## config.mk

```make
export PLATFORM = asap7
export DESIGN_NAME = ps2_scancode_rx
export DESIGN_NICKNAME = d
export VERILOG_FILES = /design/src/rtl/ps2_pkg.sv /design/src/rtl/ps2_code_fifo.sv /design/src/rtl/ps2_scancode_rx.sv
export SDC_FILE = /design/constraint.sdc
export NUM_CORES = 1
export LEC_CHECK = 0
export BUFFER_PORTS_ARGS = -buffer_cell BUFx2_ASAP7_75t_R
export CAP_MARGIN = 15
export CORE_ASPECT_RATIO = 1.2
export CORE_UTILIZATION = 45
export CORNER = WC
export DETAILED_ROUTE_END_ITERATION = 16
export HOLD_SLACK_MARGIN = 8.0
export MAX_ROUTING_LAYER = M5
export PLACE_DENSITY = 0.71
export SYNTH_ARGS = -nofsm -noshare
export SYNTH_HDL_FRONTEND = slang
export SYNTH_SLANG_ARGS = --single-unit
```

## constraint.sdc

```tcl
# times in ps, capacitances in fF
create_clock -name clk -period 520 [get_ports clk]
set_input_delay 26 -clock clk [delete_from_list [all_inputs] [get_ports clk]]
set_output_delay 26 -clock clk [all_outputs]
set_load 1 [all_outputs]
```

## src/rtl/ps2_pkg.sv

```systemverilog
// Shared types and constants for the PS/2 scancode receiver.
// The break/extended prefix decode is enabled by defining PS2_BREAK_DECODE_EN.
package ps2_pkg;

    typedef enum logic [1:0] {
        ST_IDLE   = 2'd0,
        ST_DATA   = 2'd1,
        ST_PARITY = 2'd2,
        ST_STOP   = 2'd3
    } ps2_state_e;

    localparam logic [7:0] PS2_EXT_PREFIX = 8'hE0;
    localparam logic [7:0] PS2_BRK_PREFIX = 8'hF0;

    typedef struct packed {
        logic       ext;
        logic       brk;
        logic [7:0] code;
    } ps2_code_t;

    // PS/2 uses odd parity: data bits plus parity bit must hold an odd number of ones.
    function automatic logic odd_parity_ok(input logic [7:0] data, input logic par);
        return ((^data) ^ par) == 1'b1;
    endfunction

endpackage

```

## src/rtl/ps2_code_fifo.sv

```systemverilog
// First-word-fall-through FIFO holding received scancodes.
// Depth must be a power of two so the pointers wrap naturally.
module ps2_code_fifo #(
    parameter int DEPTH = 4,
    parameter int WIDTH = 8,
    localparam int AW = $clog2(DEPTH),
    localparam int CW = $clog2(DEPTH) + 1
) (
    input  logic             clk,
    input  logic             rst,
    input  logic             push,
    input  logic [WIDTH-1:0] push_data,
    input  logic             pop,
    output logic [WIDTH-1:0] head_data,
    output logic             valid,
    output logic             full,
    output logic [CW-1:0]    count
);

    logic [WIDTH-1:0] mem_r [DEPTH];
    logic [AW-1:0]    wr_ptr_r;
    logic [AW-1:0]    rd_ptr_r;
    logic [CW-1:0]    count_r;
    logic [CW-1:0]    count_nx_s;
    logic             valid_r;
    logic             full_r;
    logic             pop_ok_s;
    logic             push_ok_s;

    // A pop frees a slot in the same cycle, so a full FIFO still accepts a simultaneous push.
    assign pop_ok_s  = pop & valid_r;
    assign push_ok_s = push & (~full_r | pop_ok_s);

    // Next occupancy from the accepted push/pop pair.
    always_comb begin
        count_nx_s = count_r;
        case ({push_ok_s, pop_ok_s})
            2'b10:   count_nx_s = count_r + CW'(1);
            2'b01:   count_nx_s = count_r - CW'(1);
            default: count_nx_s = count_r;
        endcase
    end

    // Storage, pointers and registered status flags.
    always_ff @(posedge clk or posedge rst) begin
        if (rst) begin
            for (int i = 0; i < DEPTH; i++) begin
                mem_r[i] <= '0;
            end
            wr_ptr_r <= '0;
            rd_ptr_r <= '0;
            count_r  <= '0;
            valid_r  <= 1'b0;
            full_r   <= 1'b0;
        end else begin
            if (push_ok_s) begin
                mem_r[wr_ptr_r] <= push_data;
                wr_ptr_r        <= wr_ptr_r + AW'(1);
            end
            if (pop_ok_s) begin
                rd_ptr_r <= rd_ptr_r + AW'(1);
            end
            count_r <= count_nx_s;
            valid_r <= (count_nx_s != CW'(0));
            full_r  <= (count_nx_s == CW'(DEPTH));
        end
    end

    assign head_data = mem_r[rd_ptr_r];
    assign valid     = valid_r;
    assign full      = full_r;
    assign count     = count_r;

endmodule

```

## src/rtl/ps2_scancode_rx.sv

```systemverilog
// PS/2 device-to-host receiver: input synchronisers, 11-bit frame FSM with
// start/parity/stop checking, inter-edge timeout and a scancode FIFO.
// Defining PS2_BREAK_DECODE_EN folds E0/F0 prefixes into flags on the next code.
module ps2_scancode_rx
    import ps2_pkg::*;
#(
    parameter int SYNC_STAGES    = 3,
    parameter int FIFO_DEPTH     = 4,
    parameter int TIMEOUT_CYCLES = 20000
) (
    input  logic                         clk,
    input  logic                         rst,
    input  logic                         ps2_clk,
    input  logic                         ps2_data,
    output logic [7:0]                   code_data,
    output logic                         code_ext,
    output logic                         code_brk,
    output logic                         code_valid,
    input  logic                         code_ready,
    output logic [$clog2(FIFO_DEPTH):0]  fifo_count,
    output logic                         busy,
    output logic                         err_parity,
    output logic                         err_frame,
    output logic                         err_timeout,
    output logic                         overflow
);

    localparam int TMO_W = $clog2(TIMEOUT_CYCLES);
    localparam logic [TMO_W-1:0] TMO_LAST = TMO_W'(TIMEOUT_CYCLES - 1);
`ifdef PS2_BREAK_DECODE_EN
    localparam int ENTRY_W = 10;
`else
    localparam int ENTRY_W = 8;
`endif

    logic [SYNC_STAGES-1:0] clk_sync_r;
    logic [SYNC_STAGES-1:0] data_sync_r;
    logic                   clk_prev_r;
    logic                   fall_edge_s;
    logic                   d_s;

    ps2_state_e             state_r;
    ps2_state_e             state_nx_s;
    logic [7:0]             sr_r;
    logic [2:0]             bit_cnt_r;
    logic                   par_ok_r;
    logic [TMO_W-1:0]       tmo_cnt_r;
    logic                   tmo_hit_s;

    logic                   good_s;
    logic                   par_err_s;
    logic                   frm_err_s;
    logic                   push_s;
    logic                   ovf_s;
    logic [ENTRY_W-1:0]     entry_s;

    logic [ENTRY_W-1:0]     fifo_head_s;
    logic                   fifo_valid_s;
    logic                   fifo_full_s;

    logic                   busy_r;
    logic                   err_parity_r;
    logic                   err_frame_r;
    logic                   err_timeout_r;
    logic                   overflow_r;

    // Input synchronisers; idle PS/2 bus level is high.
    always_ff @(posedge clk or posedge rst) begin
        if (rst) begin
            clk_sync_r  <= '1;
            data_sync_r <= '1;
            clk_prev_r  <= 1'b1;
        end else begin
            clk_sync_r  <= {clk_sync_r[SYNC_STAGES-2:0], ps2_clk};
            data_sync_r <= {data_sync_r[SYNC_STAGES-2:0], ps2_data};
            clk_prev_r  <= clk_sync_r[SYNC_STAGES-1];
        end
    end

    assign fall_edge_s = clk_prev_r & ~clk_sync_r[SYNC_STAGES-1];
    assign d_s         = data_sync_r[SYNC_STAGES-1];
    // A falling edge in the same cycle restarts the window, so it wins over the timeout.
    assign tmo_hit_s   = ~fall_edge_s & (state_r != ST_IDLE) & (tmo_cnt_r == TMO_LAST);

    // Frame FSM state register.
    always_ff @(posedge clk or posedge rst) begin
        if (rst) begin
            state_r <= ST_IDLE;
        end else begin
            state_r <= state_nx_s;
        end
    end

    // Frame FSM next state: advances only on PS/2 falling edges, or drops to IDLE on timeout.
    always_comb begin
        state_nx_s = state_r;
        if (fall_edge_s) begin
            case (state_r)
                ST_IDLE: begin
                    if (!d_s) begin
                        state_nx_s = ST_DATA;
                    end else begin
                        state_nx_s = ST_IDLE;
                    end
                end
                ST_DATA: begin
                    if (bit_cnt_r == 3'd7) begin
                        state_nx_s = ST_PARITY;
                    end else begin
                        state_nx_s = ST_DATA;
                    end
                end
                ST_PARITY: state_nx_s = ST_STOP;
                ST_STOP:   state_nx_s = ST_IDLE;
                default:   state_nx_s = ST_IDLE;
            endcase
        end else if (tmo_hit_s) begin
            state_nx_s = ST_IDLE;
        end else begin
            state_nx_s = state_r;
        end
    end

    // Frame FSM outputs: classify the stop/start bit outcome on the falling edge.
    always_comb begin
        good_s    = 1'b0;
        par_err_s = 1'b0;
        frm_err_s = 1'b0;
        if (fall_edge_s) begin
            case (state_r)
                ST_IDLE: begin
                    frm_err_s = d_s;
                end
                ST_STOP: begin
                    par_err_s = ~par_ok_r;
                    frm_err_s = par_ok_r & ~d_s;
                    good_s    = par_ok_r & d_s;
                end
                default: begin
                    good_s = 1'b0;
                end
            endcase
        end else begin
            good_s = 1'b0;
        end
    end

    // Shift register, bit counter and latched parity result.
    always_ff @(posedge clk or posedge rst) begin
        if (rst) begin
            sr_r      <= 8'h00;
            bit_cnt_r <= 3'd0;
            par_ok_r  <= 1'b0;
        end else if (fall_edge_s) begin
            case (state_r)
                ST_IDLE: begin
                    bit_cnt_r <= 3'd0;
                end
                ST_DATA: begin
                    sr_r      <= {d_s, sr_r[7:1]};
                    bit_cnt_r <= bit_cnt_r + 3'd1;
                end
                ST_PARITY: begin
                    par_ok_r <= odd_parity_ok(sr_r, d_s);
                end
                default: begin
                    par_ok_r <= par_ok_r;
                end
            endcase
        end else if (tmo_hit_s) begin
            bit_cnt_r <= 3'd0;
        end
    end

    // Inter-edge timeout counter; only runs while a frame is in progress.
    always_ff @(posedge clk or posedge rst) begin
        if (rst) begin
            tmo_cnt_r <= '0;
        end else if (fall_edge_s || (state_r == ST_IDLE) || tmo_hit_s) begin
            tmo_cnt_r <= '0;
        end else begin
            tmo_cnt_r <= tmo_cnt_r + TMO_W'(1);
        end
    end

`ifdef PS2_BREAK_DECODE_EN
    logic is_ext_s;
    logic is_brk_s;
    logic ext_pend_r;
    logic brk_pend_r;

    // Prefix bytes only arm a flag; the following real code carries both flags into the FIFO.
    always_comb begin
        is_ext_s = good_s & (sr_r == PS2_EXT_PREFIX);
        is_brk_s = good_s & (sr_r == PS2_BRK_PREFIX);
        push_s   = good_s & ~is_ext_s & ~is_brk_s;
        entry_s  = {ext_pend_r, brk_pend_r, sr_r};
    end

    // Pending prefix flags; cleared by any error, timeout or any push attempt (incl. dropped).
    always_ff @(posedge clk or posedge rst) begin
        if (rst) begin
            ext_pend_r <= 1'b0;
            brk_pend_r <= 1'b0;
        end else if (par_err_s || frm_err_s || tmo_hit_s || push_s) begin
            ext_pend_r <= 1'b0;
            brk_pend_r <= 1'b0;
        end else if (is_ext_s) begin
            ext_pend_r <= 1'b1;
        end else if (is_brk_s) begin
            brk_pend_r <= 1'b1;
        end
    end
`else
    // Every good byte goes straight into the FIFO.
    always_comb begin
        push_s  = good_s;
        entry_s = sr_r;
    end
`endif

    assign ovf_s = push_s & fifo_full_s & ~(fifo_valid_s & code_ready);

    ps2_code_fifo #(
        .DEPTH (FIFO_DEPTH),
        .WIDTH (ENTRY_W)
    ) u_fifo (
        .clk       (clk),
        .rst       (rst),
        .push      (push_s),
        .push_data (entry_s),
        .pop       (code_ready),
        .head_data (fifo_head_s),
        .valid     (fifo_valid_s),
        .full      (fifo_full_s),
        .count     (fifo_count)
    );

    // Registered status and one-cycle error pulses.
    always_ff @(posedge clk or posedge rst) begin
        if (rst) begin
            busy_r        <= 1'b0;
            err_parity_r  <= 1'b0;
            err_frame_r   <= 1'b0;
            err_timeout_r <= 1'b0;
            overflow_r    <= 1'b0;
        end else begin
            busy_r        <= (state_nx_s != ST_IDLE);
            err_parity_r  <= par_err_s;
            err_frame_r   <= frm_err_s;
            err_timeout_r <= tmo_hit_s;
            overflow_r    <= ovf_s;
        end
    end

    assign code_valid  = fifo_valid_s;
    assign busy        = busy_r;
    assign err_parity  = err_parity_r;
    assign err_frame   = err_frame_r;
    assign err_timeout = err_timeout_r;
    assign overflow    = overflow_r;

`ifdef PS2_BREAK_DECODE_EN
    ps2_code_t head_s;
    assign head_s    = ps2_code_t'(fifo_head_s);
    assign code_data = head_s.code;
    assign code_ext  = head_s.ext;
    assign code_brk  = head_s.brk;
`else
    assign code_data = fifo_head_s;
    assign code_ext  = 1'b0;
    assign code_brk  = 1'b0;
`endif

endmodule

```

==> results of run 1 <==
## where the power goes
group / internal, mW / total (mW) / switching (mW)
combinational: 0.0733 / 0.137 / 0.0628
clock: 0.0454 / 0.0963 / 0.0508
sequential: 0.129 / 0.146 / 0.0171
total: 0.247 / 0.379 / 0.131
## critical path: cells and delay by family, from the launching register on
| kind | cells | cell delay (ps) |
|---|---|---|
| buf+inv | 2 | 54 |
| flops | 1 | 99 |
| compound gates | 2 | 69 |
| simple gates | 4 | 183 |
| fa+ha+maj | 1 | 69 |
## cell usage after synthesis, types with 2 or more instances
master and instances:
AO21x1 23, OA21x2 14, AND2x2 41, OA211x2 11, OR4x2 4, NAND2x1 36
XNOR2x2 12, NOR2x1 15, OAI21x1 4, AND3x1 20, BUFx3 2, XOR2x2 2
AND4x1 5, OR5x1 3, NOR2x2 2, INVx1 46, AND5x1 4, OR4x1 3
DFFASRHQNx1 82, OR2x2 4, AOI21x1 33, OR3x1 13, BUFx2 21
## layer usage
layer	up-vias	track usage
M7	-	-
M6	0	-
M5	0	0.0180
M4	22	0.0201
M3	132	0.147
M2	2221	0.138
M1	1503	-
## cell families after synthesis
group,count (synthesis),synth area share
AND/OR/NAND/NOR,154,0.231
AO/OA/AOI/OAI,88,0.154
flip-flops,82,0.505
buffers and inverters,72,0.0652
XOR/XNOR,15,0.0393
other,2,0.00142
adder cells (fa/ha/maj),1,0.00332
## how the worst min path moves through the flow
stage	slack (ps)	cells after the start	to	start
6_report	13	4	overflow	code_ready
5_1_grt	11	4	overflow	code_ready
4_1_cts	12	4	overflow	code_ready
3_5_place_dp	33	1	clk_sync_r[0]	ps2_clk
3_3_place_gp	33	1	clk_sync_r[0]	ps2_clk
2_1_floorplan	7	0	clk_sync_r[0]	ps2_clk
## per-stage QoR
stage           util  setup WS, ps  hold slack [ps]  cells
2_1_floorplan      -         -16.0             7.14    496
3_3_place_gp   0.510          39.2             32.7    604
3_5_place_dp   0.510          18.9             33.0    604
4_1_cts        0.531          10.4             11.6    630
5_1_grt        0.531         0.611             11.0    631
6_report       0.531          17.5             12.5    631
## final cells by class
type	count	area (sq um)
fill	667	63.2
sequential	82	31.1
multi-input combinational	258	26.3
tie	84	3.67
timing repair buffer	49	3.66
tap	94	2.74
inverter	48	2.19
clock buffer	12	1.50
clock inverter	4	0.569
## sequential cells by signal, summed over array words and instances, names as in the netlist
register,flops
bit_cnt_r,3
busy,1
clk_prev_r,1
clk_sync_r,3
data_sync_r,3
entry_s,8
err_frame,1
err_parity,1
err_timeout,1
overflow,1
par_ok_r,1
state_r,2
tmo_cnt_r,15
u_fifo.count,3
u_fifo.full,1
u_fifo.mem_r,32
u_fifo.rd_ptr_r,2
u_fifo.valid,1
u_fifo.wr_ptr_r,2
## repair_timing
action | 4_1_cts | 5_1_grt
hold buffers | 10 | 0
endpoints found under the setup margin | 0 | 1
setup buffers | 0 | 1
hold endpoints to repair | 47 | 0
==> run metrics, run 1 <==
DR vias/cell ~6.1; routability cong. 0.557; mean post-synth cell area about 0.15 sq um; H-tree depth 3; CP Launch Type flip-flop; sequential element share of the synthesized area 0.505; Slew Limit Fails 0; CTS clock-pin slew for the worst setup and hold paths 39 ps; Reg2Reg Launch Point state_r[0]; Min-Delay Path Class primary input to flip-flop; pwr dens around 5300 mW/mm^2; First-pass DRT Iterations 3; total power 379 uW; final setup vio count 0; cts repair resizes 0; R2R depth 9; total track usage 0.0866; dominant synthesized flop cell DFFASRHQNx1; area grow syn2layout 16.6%; FF+latch count, synth a little over 80; Synth async-reset ratio 1.00; Final HPWL DP between 700 and 800 microns; critical path type flip-flop to flip-flop; Std-Cell Rows 47; top sig layer M5; CTS Buf Count 9; Slew HR 0.215; f_max approximately 2000 MHz; Mapped Area slightly above 60 sq um; CP Capture Type flip-flop; slew at the pin closest to its max-slew limit 251 ps; layout net count around 540; dominant cells by area after synthesis DFFASRHQNx1 51%, AOI21x1 6.3%, AND2x2 5.8%, NAND2x1 5.1%, AO21x1 3.3%; R2R Setup Slk around 17 ps; Yosys top cell area share 0.505; chip width between 10 and 15 microns; outcome finished clean; DRC 0; clk root buf BUFx4; end point of the critical path u_fifo.valid; CTS Buffer Depth 2; slowest cell delay on critical path approximately 99 ps; final WL roughly 970 microns; critical path's slowest cell DFFASRHQNx1; Setup Skew a little over 7 ps; Die Y around 15 microns; # diodes 0; crit path time final 503 ps; M4 wire length around 49 microns; # Max-Cap Violations 0; WL M2 364 microns; gr ovfl total 0; ANT nets after route 0; Worst setup startpoint state_r[0]; RSZ-0062 raised after global routing false; first-pass GRT wire length around 1.6 mm; final setup TNS 0 ps; share of post-route cells with drive strength above 1 0.302; critical path required time slightly below 600 ps; Die Area approximately 190 sq um; synth unique cells 37; Gate Count Post-Synth just over 400; Final Hold Viols 0; reg-to-reg endpoint u_fifo.valid; worst-path fanout max 4; area post-placement 68.9 sq um; num ports 24; DR vias 3878; worst skew pair latency roughly 94 ps; post-synth top area cell DFFASRHQNx1; commonest cells after routing, fill and taps aside 82 x DFFASRHQNx1, 82 x TIEHIx1, 45 x INVx1, 45 x BUFx2, 41 x AND2x2; Starting DRT DRC Count 65; Finished Cell Area about 70 sq um; Peak VDD IR 0.00303 V; Avg WL per Cell 1.53 microns; largest net degree at the start of global routing 52; fin crit share 0.966; DR WL M3 532 microns; core area between 100 and 150 sq um; Leak 743 nW; Synth Warn # 1; crit path DAT 569 ps; vias in the first global route around 3.7k; clk sinks between 80 and 90; IO Port Bufs 21; initial core utilization 0.456; worst-path cell chain OR3x1 -> OR4x2 -> NAND2x2 -> INVx4 -> FAx1 -> BUFx3 -> NAND2x1 -> AO21x1 -> AO22x2; TritonCTS clock tree built
Note: power is estimated with default switching activity, not from simulation.
==> run 2, diff against run 1 <==
- PLACE_DENSITY: 0.71 -> 0.63
==> run metrics, run 2 (synthesis results as in run 1) <==
outcome finished clean; DR vias/cell roughly 6.1; critical path's slowest cell DFFASRHQNx1; chip width about 13 microns; num ports 24; critical path type flip-flop to flip-flop; fin crit share 0.969; largest net degree at the start of global routing 44; slew at the pin closest to its max-slew limit 201 ps; final WL just under 1 mm; Reg with most FFs u_fifo.mem_r; pwr dens ~5200 mW/mm^2; first-pass GRT wire length 1.65 mm; clk root buf BUFx4; slowest cell delay on critical path approximately 98 ps; H-tree depth 3; ANT nets after route 0; area grow syn2layout 16.2%; # Max-Cap Violations 0; Slew Limit Fails 0; cts repair resizes 0; final setup vio count 0; Final Hold Viols 0; total track usage 0.0865; worst-path fanout max 4; Std-Cell Rows 47; Starting DRT DRC Count 99; worst setup margin ~16 ps; Leak roughly 740 nW; buffer and inverter count on the worst path 1; CP Capture Type flip-flop; core area 135 sq um; CTS clock-pin slew for the worst setup and hold paths 40 ps; worst skew pair latency ~94 ps; Final HPWL DP approximately 710 microns; routability cong. around 0.57; RSZ-0062 raised after global routing false; Min-Delay Path Class primary input to flip-flop; commonest cells after routing, fill and taps aside 82 x DFFASRHQNx1, 82 x TIEHIx1, 47 x BUFx2; layout net count between 500 and 600; share of post-route cells with drive strength above 1 0.303; clk sinks between 80 and 90; crit path DAT between 500 and 600 ps; CTS Buf Count 9; TritonCTS clock tree built; critical path required time just under 600 ps; area post-placement approximately 69 sq um; crit path time final ~500 ps; CP top delay family simple AND/OR/NAND/NOR gates; Die Area between 150 and 200 sq um; pre-CTS WS between 20 and 25 ps; f_max 1980 MHz; vias in the first global route between 3k and 4k; # diodes 0; Die Y ~15 microns; Avg WL per Cell 1.53 microns; IO Port Bufs 21; Slew HR 0.371; DR vias between 3k and 4k; DRC 0; Setup Skew between 6 and 7 ps; Finished Cell Area 71.5 sq um; gr ovfl total 0; worst-path cell chain OR3x1 -> OR4x2 -> NAND2x2 -> INVx4 -> FAx1 -> NAND2x1 -> AO21x1 -> AO22x2; initial core utilization 0.456; First-pass DRT Iterations 3; CP Launch Type flip-flop; Fillers around 760; CTS Buffer Depth 2; Largest register FFs 32; Peak VDD IR 0.00202 V
run 2: report_power, final:
| group | switching (mW) | internal [mW] |
|---|---|---|
| Combinational | 0.0623 | 0.0722 |
| Clock | 0.0513 | 0.0408 |
| Sequential | 0.0168 | 0.129 |
run 2: path summary, 6_finish.rpt:
kind | startpoint | end | slack (ps) | depth (start not counted)
min | code_ready | overflow | 13 | 4
min in group asynchronous | rst | tmo_cnt_r[1] | 27 | 4
max | par_ok_r | u_fifo.valid | 16 | 8
min reg2reg | data_sync_r[1] | data_sync_r[2] | 67 | 1
max in group asynchronous | rst | u_fifo.mem_r[9] | 313 | 5
max reg2reg | par_ok_r | u_fifo.valid | 16 | 8
run 2: what timing repair did:
action                    CTS  global route
hold endpoints to repair   45             0
hold buffers               11             0
setup buffers               0             0
run 2: final cells by class:
| type | instances | area, sq um | share of cell area |
|---|---|---|---|
| Clock buffer | 11 | 1.33 | 0.0186 |
| Inverter | 48 | 2.19 | 0.0306 |
| Sequential cell | 82 | 31.1 | 0.435 |
| Multi-Input combinational cell | 258 | 26.3 | 0.368 |
| Timing Repair Buffer | 50 | 3.72 | 0.0520 |
| Tie cell | 84 | 3.67 | 0.0514 |
| Tap cell | 94 | 2.74 | 0.0383 |
| Clock inverter | 5 | 0.423 | 0.00591 |
run 2: layer usage:
layer  up-vias  wire (microns)  track usage  share of wire
M7           -               0            -              0
M6           0               0            -              0
M5           0              24       0.0189          0.025
M4          28              54       0.0184          0.056
M3         126             527        0.146           0.54
M2        2178             363        0.139           0.37
M1        1505               -            -              -
run 2: through the flow:
stage | hold WS [ps] | setup TNS (ps) | utilization | power, mW | instances
after floorplan | 7.14 | -16.4 | - | 0.267 | 496
after global placement | 32.8 | 0 | 0.511 | 0.283 | 605
after detailed placement | 33.0 | 0 | 0.511 | 0.284 | 605
after CTS | 13.1 | 0 | 0.530 | 0.376 | 632
after global routing | 10.6 | 0 | 0.530 | 0.388 | 632
final | 12.9 | 0 | 0.530 | 0.373 | 632
run 2: tightest hold or removal path, stage by stage:
cell	delay [ps]
BUFx2	19
BUFx2	30
AOI21x1	23
AND2x2	35
==> run 3, diff against run 2 <==
- ABC_AREA: default -> 1
==> run metrics, run 3 <==
IO Port Bufs 21; area grow syn2layout 16.1%; initial core utilization 0.463; post-synth top area cell DFFASRHQNx1; TritonCTS clock tree built; Setup Skew 7.13 ps; synth unique cells 30; slew at the pin closest to its max-slew limit between 150 and 200 ps; Synth async-reset ratio 1.00; critical path type flip-flop to flip-flop; Slew Limit Fails 0; Final HPWL DP roughly 700 microns; first-pass GRT wire length 1.70 mm; # diodes 0; Synth Warn # 1; CTS Buf Count 9; WL M2 roughly 370 microns; routability cong. between 0.5 and 0.6; final setup TNS 0 ps; Avg WL per Cell approximately 1.5 microns; DR WL M3 approximately 550 microns; dominant synthesized flop cell DFFASRHQNx1; core area about 140 sq um; largest net degree at the start of global routing 53; dominant cells by area after synthesis DFFASRHQNx1 49%, NAND2x1 8.6%, OAI21x1 8.3%, AO21x1 6.0%, NOR2x1 4.4%; sequential element share of the synthesized area 0.492; chip width 12.8 microns; outcome finished clean; gr ovfl total 0; Leak between 600 and 700 nW; Yosys top cell area share 0.492; crit path DAT between 500 and 600 ps; top-count cell post-synth DFFASRHQNx1; CP Capture Type flip-flop; crit path time final ~480 ps; M4 wire length just under 50 microns; fin crit share 0.914; Slew HR 0.387; worst skew pair latency between 90 and 100 ps; pwr dens 5640 mW/mm^2; Largest register FFs 32; FF+latch count, synth 82; num ports 24; layout net count between 500 and 600; DRC 0; DR vias roughly 3.8k; Min-Delay Path Class primary input to flip-flop; Die Area 192 sq um; share of post-route cells with drive strength above 1 0.205; clk root buf BUFx4; Std-Cell Rows 47; final core occ 0.538; clk sinks 82; ANT nets after route 0; Final Hold Viols 0; Fillers roughly 740; H-tree depth 3; Peak VDD IR between 0.002 and 0.003 V; CTS Buffer Depth 2; total track usage 0.0883; First-pass DRT Iterations 4; mean post-synth cell area between 0.15 and 0.2 sq um; Die Y roughly 15 microns; Mapped Area between 60 and 70 sq um; CTS clock-pin slew for the worst setup and hold paths 37 ps; final WL about 990 microns; # Max-Cap Violations 0; RSZ-0062 raised after global routing false; CP Launch Type flip-flop; final setup vio count 0; vias in the first global route 3715; f_max 2100 MHz; Reg with most FFs u_fifo.mem_r; Gate Count Post-Synth between 400 and 500; commonest cells after routing, fill and taps aside 82 x DFFASRHQNx1, 82 x TIEHIx1, 62 x NAND2x1; Starting DRT DRC Count 55; worst-path fanout max 5; DR vias/cell 5.86; critical path required time 582 ps; Post-synth top cells 82 x DFFASRHQNx1, 62 x NAND2x1, 48 x INVx1
==> run 3: cell count changes after synthesis, moves of 12 or more <==
| cell | delta |
|---|---|
| NOR2x1 | +17 |
| AO21x1 | +20 |
| BUFx2 | -12 |
| OA21x2 | -13 |
| OAI21x1 | +41 |
| AND2x2 | -34 |
| XOR2x2 | +12 |
| NAND2x1 | +26 |
| AOI21x1 | -29 |
==> run 3: what timing repair did <==
item                                   4_1_cts  5_1_grt
resized for setup                            0        0
setup endpoints to repair                    0        3
endpoints found under the hold margin       35        0
setup buffers                                0        4
hold buffers                                14        0
==> run 3: power breakdown <==
| part | internal [mW] | total, mW | leakage [nW] | switching (mW) |
|---|---|---|---|---|
| clock network | 0.0455 | 0.0938 | 31.1 | 0.0483 |
| logic | 0.0845 | 0.175 | 418 | 0.0905 |
| registers | 0.132 | 0.144 | 204 | 0.0121 |
| total | 0.262 | 0.413 | 654 | 0.151 |
==> run 3: cell type report <==
cell class,count,area [sq um],share of cell area
Tap cell,94,2.74,0.0374
Multi-Input combinational cell,268,27.8,0.379
Clock buffer,13,1.57,0.0215
Inverter,54,2.57,0.0350
Sequential cell,82,31.1,0.424
Timing Repair Buffer,48,3.63,0.0495
Clock inverter,3,0.233,0.00318
Tie cell,84,3.67,0.0501
==> run 3: kinds of logic (layout without fill, tap and decap cells) <==
logic type | count (synthesis) | in the layout | share of synthesized area
flip-flops | 82 | 82 | 0.492
XOR/XNOR | 15 | 15 | 0.0381
other | 2 | 84 | 0.00139
buffers and inverters | 68 | 118 | 0.0656
AO/OA/AOI/OAI | 93 | 93 | 0.152
adder cells (fa/ha/maj) | 1 | 1 | 0.00323
AND/OR/NAND/NOR | 159 | 159 | 0.248
==> run 3: routing by layer <==
metal | global-route usage | up-vias | part of all wire
M3 | 0.150 | 96 | 0.55
M7 | - | - | 0
M2 | 0.139 | 2162 | 0.37
M6 | - | 0 | 0
M1 | - | 1499 | -
M5 | 0.0221 | 0 | 0.029
M4 | 0.0176 | 27 | 0.049
==> run 3: critical path: stages (launching register included) <==
cell and delay [ps]:
DFFASRHQNx1 113, NOR2x2 34, NAND3x1 35, NAND2x2 33, INVx5 20, FAx1 91
INVx1 32, OAI21x1 23, OAI21x1 19, NOR2x1 26, NAND2x1 18
==> run 3: worst paths after layout <==
path | to | start | slack [ps] | depth (start not counted)
setup / recovery | u_fifo.valid | state_r[1] | 45 | 10
hold / removal | overflow | code_ready | 23 | 5
setup reg to reg | u_fifo.valid | state_r[1] | 45 | 10
hold reg to reg | clk_sync_r[2] | clk_sync_r[1] | 65 | 1
max in group asynchronous | entry_s[6] | rst | 344 | 6
min in group asynchronous | tmo_cnt_r[3] | rst | 26 | 5
==> run 3: metrics by stage <==
stage	power, mW	setup WS (ps)	hold WS (ps)	instances	area, sq um
after CTS	0.411	10.2	20.3	642	73.0
after floorplan	0.289	7.36	7.14	502	66.7
after global routing	0.430	16.8	19.0	646	73.3
final	0.413	44.7	23.3	646	73.3
after detailed placement	0.317	21.3	32.9	612	70.1
after global placement	0.316	27.7	32.8	612	70.1
